**src/rtl/morph_window_ctrl.sv**
```systemverilog
// -----------------------------------------------------------------------------
// morph_window_ctrl
// Frame sequencer for a 3x3 morphology window fed by line buffers. It accepts
// PIC_WIDTH*PIC_HEIGHT pixels from upstream and then flushes PIC_WIDTH+1 extra
// shifts so that the last pixel reaches the window center. Each shift that
// places a real pixel at the center produces a win_valid pulse with the
// center's raster coordinates and image-edge flags.
//
// Ports
//   clk        in   rising-edge clock
//   rst_n      in   asynchronous active-low reset
//   start      in   single-cycle frame start request (honoured in IDLE only)
//   pix_valid  in   upstream pixel available this cycle
//   pix_ready  out  controller accepts a pixel this cycle (RUN only)
//   lb_shift   out  shift enable for line buffers / window registers
//   win_valid  out  window center pixel valid (qualifies border/out_col/out_row)
//   border     out  {top, bottom, left, right} edge flags of the center pixel
//   out_col    out  column of the center pixel
//   out_row    out  row of the center pixel
//   busy       out  high in every state except IDLE
//   frame_done out  single-cycle end-of-frame pulse
// -----------------------------------------------------------------------------
module morph_window_ctrl #(
  parameter logic [10:0] PIC_WIDTH  = 11'd250,
  parameter logic [10:0] PIC_HEIGHT = 11'd250
) (
  input  logic        clk,
  input  logic        rst_n,
  input  logic        start,
  input  logic        pix_valid,
  output logic        pix_ready,
  output logic        lb_shift,
  output logic        win_valid,
  output logic [3:0]  border,
  output logic [10:0] out_col,
  output logic [10:0] out_row,
  output logic        busy,
  output logic        frame_done
);

  typedef enum logic [1:0] {
    ST_IDLE  = 2'd0,
    ST_RUN   = 2'd1,
    ST_FLUSH = 2'd2,
    ST_DONE  = 2'd3
  } state_t;

  // Frame size and the shift index at which the center holds pixel 0.
  localparam logic [21:0] TOTAL_PIX  = 22'(PIC_WIDTH) * 22'(PIC_HEIGHT);
  localparam logic [21:0] WIN_START  = 22'(PIC_WIDTH) + 22'd1;
  // Pre-increment shift count of the final flush shift.
  localparam logic [21:0] FLUSH_LAST = TOTAL_PIX + 22'(PIC_WIDTH);

  state_t      r_state;
  state_t      w_state_nxt;
  logic [21:0] r_pix_cnt;
  logic [21:0] r_shift_cnt;
  logic [10:0] r_cen_col;
  logic [10:0] r_cen_row;
  logic        w_accept;
  logic        w_frame_start;
  logic        w_win_shift;

  // Next-state decode and combinational handshake/shift outputs.
  always_comb begin
    w_state_nxt = r_state;
    pix_ready   = 1'b0;
    lb_shift    = 1'b0;
    w_accept    = 1'b0;
    busy        = 1'b1;
    frame_done  = 1'b0;
    case (r_state)
      ST_IDLE: begin
        busy = 1'b0;
        if (start) begin
          w_state_nxt = ST_RUN;
        end else begin
          w_state_nxt = ST_IDLE;
        end
      end
      ST_RUN: begin
        pix_ready = 1'b1;
        w_accept  = pix_valid;
        lb_shift  = pix_valid;
        if (pix_valid && (r_pix_cnt == (TOTAL_PIX - 22'd1))) begin
          w_state_nxt = ST_FLUSH;
        end else begin
          w_state_nxt = ST_RUN;
        end
      end
      ST_FLUSH: begin
        lb_shift = 1'b1;
        if (r_shift_cnt == FLUSH_LAST) begin
          w_state_nxt = ST_DONE;
        end else begin
          w_state_nxt = ST_FLUSH;
        end
      end
      ST_DONE: begin
        frame_done  = 1'b1;
        w_state_nxt = ST_IDLE;
      end
      default: begin
        busy        = 1'b0;
        w_state_nxt = ST_IDLE;
      end
    endcase
  end

  assign w_frame_start = (r_state == ST_IDLE) && start;
  // A shift moves a real pixel into the center once the window is primed.
  assign w_win_shift   = lb_shift && (r_shift_cnt >= WIN_START);

  // State register.
  always_ff @(posedge clk or negedge rst_n) begin
    if (!rst_n) begin
      r_state <= ST_IDLE;
    end else begin
      r_state <= w_state_nxt;
    end
  end

  // Per-frame accept/shift counters and next center-coordinate tracker.
  always_ff @(posedge clk or negedge rst_n) begin
    if (!rst_n) begin
      r_pix_cnt   <= 22'd0;
      r_shift_cnt <= 22'd0;
      r_cen_col   <= 11'd0;
      r_cen_row   <= 11'd0;
    end else if (w_frame_start) begin
      r_pix_cnt   <= 22'd0;
      r_shift_cnt <= 22'd0;
      r_cen_col   <= 11'd0;
      r_cen_row   <= 11'd0;
    end else begin
      if (w_accept) begin
        r_pix_cnt <= r_pix_cnt + 22'd1;
      end
      if (lb_shift) begin
        r_shift_cnt <= r_shift_cnt + 22'd1;
      end
      if (w_win_shift) begin
        if (r_cen_col == (PIC_WIDTH - 11'd1)) begin
          r_cen_col <= 11'd0;
          r_cen_row <= r_cen_row + 11'd1;
        end else begin
          r_cen_col <= r_cen_col + 11'd1;
        end
      end
    end
  end

  // Registered window outputs; coordinates and flags hold between pulses.
  always_ff @(posedge clk or negedge rst_n) begin
    if (!rst_n) begin
      win_valid <= 1'b0;
      out_col   <= 11'd0;
      out_row   <= 11'd0;
      border    <= 4'b0000;
    end else begin
      win_valid <= w_win_shift;
      if (w_win_shift) begin
        out_col <= r_cen_col;
        out_row <= r_cen_row;
        border  <= {(r_cen_row == 11'd0),
                    (r_cen_row == (PIC_HEIGHT - 11'd1)),
                    (r_cen_col == 11'd0),
                    (r_cen_col == (PIC_WIDTH - 11'd1))};
      end
    end
  end

endmodule
```
**config.mk**
```make
export PLATFORM = asap7
export DESIGN_NAME = morph_window_ctrl
export DESIGN_NICKNAME = d
export VERILOG_FILES = /design/src/rtl/morph_window_ctrl.sv
export SDC_FILE = /design/constraint.sdc
export NUM_CORES = 1
export LEC_CHECK = 0
export ABC_AREA = 1
export BUFFER_PORTS_ARGS = -buffer_cell BUFx3_ASAP7_75t_R
export CAP_MARGIN = 15
export CORE_UTILIZATION = 60
export CORNER = BC
export CTS_CLUSTER_SIZE = 25
export DETAILED_ROUTE_END_ITERATION = 12
export PLACE_DENSITY = 0.77
export SLEW_MARGIN = 0
export SYNTH_ARGS = -nofsm -noshare
export SYNTH_HDL_FRONTEND = slang
export SYNTH_SLANG_ARGS = --single-unit
export TNS_END_PERCENT = 50
```
**constraint.sdc**
```tcl
# times in ps, capacitances in fF
create_clock -name clk -period 332 [get_ports clk]
set_input_delay 66.4 -clock clk [delete_from_list [all_inputs] [get_ports clk]]
set_output_delay 66.4 -clock clk [all_outputs]
set_load 2 [all_outputs]
```
==> results of run 1 <==
-- worst reg2reg max path, stage by stage, from the launching register on --
cell,delay (ps)
DFFASRHQNx1,71
INVx3,11
AND3x4,25
NOR2x2,18
AOI21x1,40
BUFx6f,41
NAND2x2,17
XOR2x2,24
NOR2x1,7
-- through the flow --
| stage | utilization | power (uW) | instances |
|---|---|---|---|
| floorplan | - | 303.6 | 760 |
| global placement | 0.6705 | 314.1 | 867 |
| detailed placement | 0.6705 | 314.2 | 867 |
| CTS | 0.6829 | 553.3 | 883 |
| global route | 0.6829 | 568.7 | 883 |
| finish | 0.6829 | 552.8 | 883 |
-- how the worst max path moves through the flow --
stage	from	endpoint	slack, ps	cells after the start
2_1_floorplan	r_state[1]$_DFF_PN0_	r_cen_col[5]$_DFFE_PN0P_	124	10
3_3_place_gp	pix_valid	r_cen_row[0]$_DFFE_PN0P_	65	8
3_5_place_dp	pix_valid	r_cen_row[0]$_DFFE_PN0P_	63	8
4_1_cts	r_state[0]$_DFF_PN0_	lb_shift	49	4
5_1_grt	r_state[0]$_DFF_PN0_	lb_shift	42	4
6_report	r_state[0]$_DFF_PN0_	lb_shift	50	4
-- layout make-up --
cell class,count,share of cell area
Inverter,101,0.04680
Sequential cell,95,0.3670
Multi-Input combinational cell,449,0.4635
Clock inverter,7,0.008914
Tie cell,95,0.04234
Tap cell,88,0.02615
Clock buffer,9,0.009360
Timing Repair Buffer,39,0.03595
-- cell families after synthesis --
logic type | Yosys count
buffers and inverters | 121
xor gates and xnor gates | 14
and+or+nand+nor | 313
AOI/OAI and AO/OA | 122
other | 1
DFF | 95
-- cell usage in the layout, fill, tap and decap left out, drive strengths merged, types with 5 or more instances in the layout --
| cell | n |
|---|---|
| NAND3 | 6 |
| DFFASRHQN | 95 |
| INV | 107 |
| OR2 | 5 |
| NOR3 | 12 |
| AND2 | 22 |
| NOR2 | 107 |
| AO21 | 39 |
| AOI21 | 11 |
| TIEHI | 95 |
| OA21 | 14 |
| OR4 | 7 |
| AND3 | 32 |
| OAI21 | 47 |
| BUF | 48 |
| AND4 | 11 |
| NAND2 | 105 |
| XOR2 | 12 |
-- sequential cells by signal, indices dropped and copies added (netlist names), 2 cells and up --
name         cells
r_cen_row       11
out_row         11
r_state          2
r_shift_cnt     22
border           4
r_cen_col       11
out_col         11
r_pix_cnt       22
-- power by group --
group	switching, uW	internal (uW)
sequential	0	284
clock	166	81.5
combinational	19.4	1.56
total	186	367
-- routing by layer --
layer,share of wire,up-vias,global-route usage
M1,-,2267,-
M2,0.36,3189,0.2178
M3,0.53,296,0.2057
M4,0.096,18,0.02165
M5,0.013,0,0.02091
M6,0,0,0
M7,0,-,0
==> reports/results.txt, run 1 <==
Final Setup Violations = 0
Most numerous cell in the Yosys netlist = NOR2x1
Worst rel slew slack = 0.5418
Critical Path RT = 266 ps
Status = completed
Layout filler cell count = 802
CTS tree = built
Wire length per cell = 1.689 um
Kind of critical path = reg2out
Worst Skew = 5.013 ps
Syn Inst Count = 666
CP Cell Sequence = NOR2x2 > NAND2x2 > NAND2x2 > BUFx3
Largest net degree at the start of global routing = 49
Leakage Power = 0.05435 uW
Final min period = 282.1 ps
Post-CTS Hold Buffers = 0
CP dominant cell by count = NAND2x2
N_diodes = 0
Worst Tran Pin Value = 146.6 ps
Worst IR Drop VDD = 0.002356 V
Hold Path Class = in2async
Yosys reg bits = 95
Clock buffer count from CTS = 9
Max Root-Sink Buffers = 2
Worst-path fanout max = 9
Maxcap violations = 0
Worst-path clk slew = 24 ps
Dpl hpwl = 1102 um
Seq/Total Area, Yosys = 0.4079
Syn-to-layout area delta = 11.16%
Syn avg cell area = 0.1326 um^2
Vias in the first global route = 5457
Post-DRT Antenna Nets = 0
Adder-cell area share of the yosys netlist = 0
Via count = 5770
Initial DRC Count = 110
Post_cts resized = 0
DR DRC count = 0
R2R depth = 8
Post-synth ARST share = 1.000
First-pass GRT wire length = 2500 um
M4 wire len = 143 um
Crit path DAT = 216 ps
R2R Path End = r_cen_row[0]$_DFFE_PN0P_
Startpoint types = register
Xor/xnor share of the synthesized area = 0.02543
Share of cells above drive strength 1 = 0.1648
Setup WS pre-CTS = 62.88 ps
Die ar. = 199.6 um^2
Post-synth top area share = 0.4079
Root buffer cell = BUFx4
Worst Hold Slack = 20.33 ps
Post-DP Area = 96.34 um^2
M3 routed WL = 795 um
Row cnt = 44
Global-route usage over all layers = 0.09595
Gr ovfl total = 0
Number of vias per cell = 6.535
Simple-gate share of the synthesized area = 0.3382
Largest area contributor in the netlist = DFFASRHQNx1
Drt total wl = 1491 um
Max Fclk = 3545 MHz
Num Clock Sinks = 95
Synth top cells by count = 102 x NOR2x1, 98 x NAND2x1, 96 x INVx1, 95 x DFFASRHQNx1, 47 x OAI21x1
Reg2Reg Launch Point = r_state[0]$_DFF_PN0_
Area of the multi-input gates = 45.49 um^2
Reg-to-reg slack, setup = 64 ps
Final Cycle Share = 0.8497
Register area = 36.01 um^2
Post-synthesis compound-gate area fraction = 0.1516
Post-CTS setup buffers = 0
I/O pins = 35
Worst skew pair latency = 51 ps
RSZ-0062 raised after global routing = false
Fin area = 98.14 um^2
Slew Limit Fails = 0
Main combinational cell family by area after synthesis = simple AND/OR/NAND/NOR gates
CP Capture Type = output port
Core area = 143.7 um^2
Main flop type after synthesis = DFFASRHQNx1
Power per cell area = 5633 nW/um^2
Final hold viol count = 0
Die span in x = 14.13 um
Die Y = 14.13 um
First-pass DRT Iterations = 3
Post-Route Setup TNS = 0 ps
GPL Wtd Cong = 0.5459
Final worst slack = 49.89 ps
Synth warn = 1
Crit path max-delay family = simple AND/OR/NAND/NOR gates
Maximum level of the CTS H-tree = 3
Initial Utilization = 0.6143
Yosys cell types = 39
Mapped Area = 88.28 um^2
I/O Buffers = 34
Largest cells by area after synthesis = DFFASRHQNx1 41%, NOR2x1 10%, NAND2x1 9.7%
Slowest stage delay, CP = 71 ps
M2 WL = 532 um
Max stage delay cell, worst path = DFFASRHQNx1
Worst path buffer plus inverter count = 1
Nets = 794
Note: power is estimated with default switching activity, not from simulation.
==> run 2, diff against run 1 <==
==> constraint.sdc (replaced) <==
# times in ps, capacitances in fF
create_clock -name clk -period 275 [get_ports clk]
set_input_delay 55 -clock clk [delete_from_list [all_inputs] [get_ports clk]]
set_output_delay 55 -clock clk [all_outputs]
set_load 2 [all_outputs]
==> run 2 against run 1 <==
Non-clock buffer count grew 8. Global-route usage decreased by 0.27 points. Power grew 25%. Register-to-register slack got worse by 38 ps. Core utilization up 0.56 points. Hold slack got worse by 6.4 ps. Setup slack got worse by 40 ps. Sequential power grew 21%. Flip-flop and latch count stayed put. Clock skew fell by 0.90 ps. Sequential share of layout area down 0.30 points. Clock-buffer cell count grew 2.
==> reports/results.txt, run 2 (same netlist as run 1, synthesis figures left out) <==
Status = completed
First-pass GRT wire length = 2450 um
First-pass DRT Iterations = 4
Slowest stage delay, CP = 63 ps
Crit path DAT = 210 ps
Worst path buffer plus inverter count = 2
Die ar. = 199.6 um^2
Maxcap violations = 0
Final min period = 265.2 ps
Critical Path RT = 220 ps
Worst skew pair latency = 50 ps
Final Setup Violations = 0
Post-CTS Hold Buffers = 0
Drt total wl = 1443 um
Share of cells above drive strength 1 = 0.1731
RSZ-0062 raised after global routing = false
Power per cell area = 6971 nW/um^2
Post-DP Area = 96.81 um^2
Worst rel slew slack = 0.5813
Most common cell after layout, fill and taps aside = NOR2x1
DR DRC count = 0
Wire length per cell = 1.620 um
Sw frac = 0.3073
Hold Path Class = in2async
GPL Wtd Cong = 0.5504
CP dominant cell by count = NAND2x2
Nets = 802
Worst Tran Pin Value = 134.0 ps
CP Capture Type = output port
Clock network power share = 0.466
Worst Skew = 4.117 ps
Worst IR Drop VDD = 0.003183 V
Final Cycle Share = 0.9645
Largest regs = r_pix_cnt x22, r_shift_cnt x22
N_diodes = 0
Number of vias per cell = 6.532
Crit path max-delay family = flip-flops
Worst-path clk slew = 22 ps
Leakage Power = 0.05587 uW
Max stage delay cell, worst path = DFFASRHQNx1
Initial Utilization = 0.6143
Maximum level of the CTS H-tree = 3
Syn-to-layout area delta = 12.07%
Fin area = 98.94 um^2
Root buffer cell = BUFx4
Num Clock Sinks = 95
Via count = 5820
Worst-path fanout max = 9
Max Fclk = 3770 MHz
I/O Buffers = 34
I/O pins = 35
Core area = 143.7 um^2
Final hold viol count = 0
Most frequent cells in the layout = 102 x NOR2x1, 98 x NAND2x1, 96 x INVx1
Post-DRT Antenna Nets = 0
Largest net degree at the start of global routing = 52
CTS tree = built
Comb power frac = 0.037
CP Cell Sequence = INVx3 > NOR2x2 > NAND2x2 > NAND2x2 > BUFx3
Startpoint types = register
Vias in the first global route = 5334
Post-Route Setup TNS = 0 ps
Utilization after layout = 0.6885
Seq pwr share = 0.497
Max Root-Sink Buffers = 2
NetSw = 212.0 uW
Global-route usage over all layers = 0.09325
Die span in x = 14.13 um
Gr ovfl total = 0
Clock buffer count from CTS = 9
Slew Limit Fails = 0
Pint = 477.7 uW
Initial DRC Count = 123
Row cnt = 44
Kind of critical path = reg2out
Dpl hpwl = 1063 um
Die Y = 14.13 um
-- run 2: cell count changes in the layout (fill, tap and decap cells not counted) --
cell / before / now
BUFx3: 37 / 43
BUFx6f: 2 / 4
INVx4: 2 / 0
BUFx12: 0 / 1
BUFx8: 0 / 1
CKINVDCx5p33: 1 / 0
INVx3: 4 / 5
-- run 2: through the flow --
step / setup WS (ps) / hold slack (ps) / total power (uW) / instances
after floorplan: 66.83 / 36.98 / 366.5 / 760
after CTS: 4.412 / 19.71 / 692.3 / 887
after detailed placement: 31.15 / 39.69 / 379.7 / 871
after global routing: 1.187 / 17.98 / 710.2 / 891
after global placement: 33.82 / 39.52 / 379.6 / 871
final: 9.773 / 13.91 / 689.7 / 891
-- run 2: final timing paths --
kind	start	end	slack, ps	cells after the start
max in group asynchronous	rst_n	r_cen_row[7]$_DFFE_PN0P_	181	2
hold reg to reg	border[0]$_DFFE_PN0P_	border[0]$_DFFE_PN0P_	39	1
setup reg to reg	r_state[0]$_DFF_PN0_	out_col[7]$_DFFE_PN0P_	26	8
setup / recovery	r_state[1]$_DFF_PN0_	lb_shift	10	5
hold / removal	rst_n	out_row[3]$_DFFE_PN0P_	14	1
min in group clk	pix_valid	r_pix_cnt[0]$_DFFE_PN0P_	39	4
-- run 2: what timing repair did --
item                                    in CTS  in global routing
endpoints found under the setup margin       0                  1
hold endpoints to repair                     0                  0
setup buffers                                0                  4
gates resized for setup                      0                  0
-- run 2: cell type report --
type | instances | area, um^2
clock buffers | 11 | 1.327
repair buffers | 47 | 4.345
inverters | 101 | 4.593
clock inverters | 5 | 0.4520
flip-flops and latches | 95 | 36.01
multi-input cells | 449 | 45.49
tie cells | 95 | 4.155
well taps | 88 | 2.566
fillers | 767 | 44.76
-- run 2: per-layer routing --
layer	up-vias	GRT usage	wire length, um
M7	-	0	0
M6	0	0	0
M5	0	0.02196	20
M4	20	0.02206	119
M3	269	0.1877	736
M2	3248	0.2243	567
M1	2283	-	-
-- run 2: worst register-to-register path, delay by kind of cell (launching register included) --
family | cells | stage delay (ps)
AOI/OAI and AO/OA | 2 | 46
DFF | 1 | 59
and+or+nand+nor | 2 | 41
buffers and inverters | 4 | 90
-- run 2: power by group through the flow --
stage | clock, uW | combinational (uW) | sequential, uW
floorplan | 0 | 12.0 | 355
global placement | 0 | 24.9 | 355
detailed placement | 0 | 25.1 | 355
CTS | 324 | 25.1 | 343
global route | 339 | 27.8 | 343
finish | 321 | 25.5 | 343
==> run 3, diff against run 2 <==
--- a/config.mk
+++ b/config.mk
@@ -6,13 +6,14 @@
 export NUM_CORES = 1
 export LEC_CHECK = 0
 export ABC_AREA = 1
-export BUFFER_PORTS_ARGS = -buffer_cell BUFx3_ASAP7_75t_R
+export BUFFER_PORTS_ARGS = -buffer_cell BUFx2_ASAP7_75t_R
 export CAP_MARGIN = 15
 export CORE_UTILIZATION = 60
 export CORNER = BC
 export CTS_CLUSTER_SIZE = 25
 export DETAILED_ROUTE_END_ITERATION = 12
 export PLACE_DENSITY = 0.77
+export SETUP_SLACK_MARGIN = 50.0
 export SLEW_MARGIN = 0
 export SYNTH_ARGS = -nofsm -noshare
 export SYNTH_HDL_FRONTEND = slang
==> run 3 against run 2 <==
Clock skew is 0.76 ps lower. Highest routed layer unchanged. Largest power group unchanged. Largest cell class unchanged. Hold slack better by 5.5 ps. Clock-buffer cell count stayed put.
==> reports/results.txt, run 3 (same netlist as run 1, synthesis figures left out) <==
Status = completed
Slew Limit Fails = 0
Final Setup Violations = 0
Num Clock Sinks = 95
Most common cell after layout, fill and taps aside = NOR2x1
Die ar. = 199.6 um^2
Hold Path Class = in2async
Worst-path clk slew = 22 ps
Via count = 5817
Wire length per cell = 1.625 um
Vias in the first global route = 5514
First-pass DRT Iterations = 4
Nets = 816
CP Cell Sequence = BUFx3 > AND3x4 > NOR2x2 > AOI21x1 > BUFx6f > BUFx6f > BUFx6f > NOR2x1 > AO21x1
Worst rel slew slack = 0.3806
Dpl hpwl = 1069 um
Slowest stage delay, CP = 52 ps
Drt total wl = 1471 um
Post-CTS Hold Buffers = 0
Comb power frac = 0.036
Syn-to-layout area delta = 13.16%
Max stage delay cell, worst path = DFFASRHQNx1
RSZ-0062 raised after global routing = false
Final cell count without fillers = 905
CP Capture Type = register
CTS tree = built
Post-DRT Antenna Nets = 0
Kind of critical path = reg2reg
I/O Buffers = 34
Max Root-Sink Buffers = 2
Seq pwr share = 0.503
Maxcap violations = 0
DR DRC count = 0
Core area = 143.7 um^2
Max Fclk = 4532 MHz
Final Cycle Share = 0.8023
Power per cell area = 6830 nW/um^2
Gr ovfl total = 0
Worst Skew = 3.354 ps
Dpl cells = 874
Largest regs = r_pix_cnt x22, r_shift_cnt x22
Final hold viol count = 0
Largest net degree at the start of global routing = 96
Clock network power share = 0.461
Final min period = 220.6 ps
Worst path buffer plus inverter count = 4
Post-DP Area = 96.64 um^2
N_diodes = 0
I/O pins = 35
Worst Hold Slack = 19.41 ps
Global-route usage over all layers = 0.09554
Root buffer cell = BUFx4
Post-Route Setup TNS = 0 ps
Row cnt = 44
Initial DRC Count = 168
Clock buffer count from CTS = 9
Share of cells above drive strength 1 = 0.1873
NetSw = 212.6 uW
GPL Wtd Cong = 0.5347
Maximum level of the CTS H-tree = 3
Initial Utilization = 0.6143
Fin area = 99.90 um^2
Number of vias per cell = 6.428
First-pass GRT wire length = 2490 um
M3 routed WL = 764 um
Leakage Power = 0.05735 uW
Worst IR Drop VDD = 0.002504 V
Startpoint types = register
Worst-path fanout max = 21
Worst skew pair latency = 50 ps
Pint = 469.8 uW
Crit path max-delay family = buffers and inverters
Worst Tran Pin Value = 198.2 ps
Utilization after layout = 0.6952
CP dominant cell by count = BUFx6f
M4 wire len = 121 um
Die span in x = 14.13 um
Most frequent cells in the layout = 102 x NOR2x1, 98 x NAND2x1, 96 x INVx1
Die Y = 14.13 um
Sw frac = 0.3115
Critical Path RT = 312 ps
M2 WL = 564 um
Crit path DAT = 257 ps
[run 3: metal layers]
layer / global-route usage / part of all wire / up-vias
M3: 0.2009 / 0.52 / 259
M1: - / - / 2311
M7: 0 / 0 / -
M6: 0 / 0 / 0
M4: 0.01801 / 0.082 / 15
M5: 0.02344 / 0.014 / 0
M2: 0.2228 / 0.38 / 3232
[run 3: final timing paths]
kind	start	end	slack (ps)	depth (start not counted)
worst max register to register	r_state[1]$_DFF_PN0_	out_col[6]$_DFFE_PN0P_	54	9
worst max-delay path	r_state[1]$_DFF_PN0_	out_col[6]$_DFFE_PN0P_	54	9
worst min-delay path	rst_n	out_row[6]$_DFFE_PN0P_	19	2
max in group asynchronous	rst_n	r_pix_cnt[16]$_DFFE_PN0P_	190	2
worst min register to register	border[0]$_DFFE_PN0P_	border[0]$_DFFE_PN0P_	39	1
min in group clk	border[0]$_DFFE_PN0P_	border[0]$_DFFE_PN0P_	39	1
[run 3: cell type report]
class / count / area, um^2
fill: 751 / 43.80
clock buffer: 11 / 1.268
tap: 88 / 2.566
multi-input combinational: 449 / 45.49
tie: 95 / 4.155
clock inverter: 5 / 0.4811
inverter: 101 / 4.593
sequential: 95 / 36.01
timing repair buffer: 61 / 5.336
[run 3: power by group through the flow]
stage          Clock, uW  Combinational [uW]  Sequential (uW)
2_1_floorplan          0                12.0              355
3_3_place_gp           0                24.0              355
3_5_place_dp           0                24.1              355
4_1_cts              319                24.1              343
5_1_grt              333                26.9              343
6_report             314                24.6              343
[run 3: through the flow]
step / setup slack (ps) / total power, uW
2_1_floorplan: 66.83 / 366.5
6_report: 54.36 / 682.4
3_3_place_gp: 35.87 / 378.7
3_5_place_dp: 33.78 / 378.9
4_1_cts: 51.63 / 686.1
5_1_grt: 49.45 / 703.5
[run 3: what timing repair did]
action | CTS | global route
pin swaps | 2 | 3
setup endpoints to repair | 43 | 35
resized for setup | 3 | 1
hold endpoints to repair | 0 | 0
gates cloned | 1 | 0
setup buffers | 9 | 5
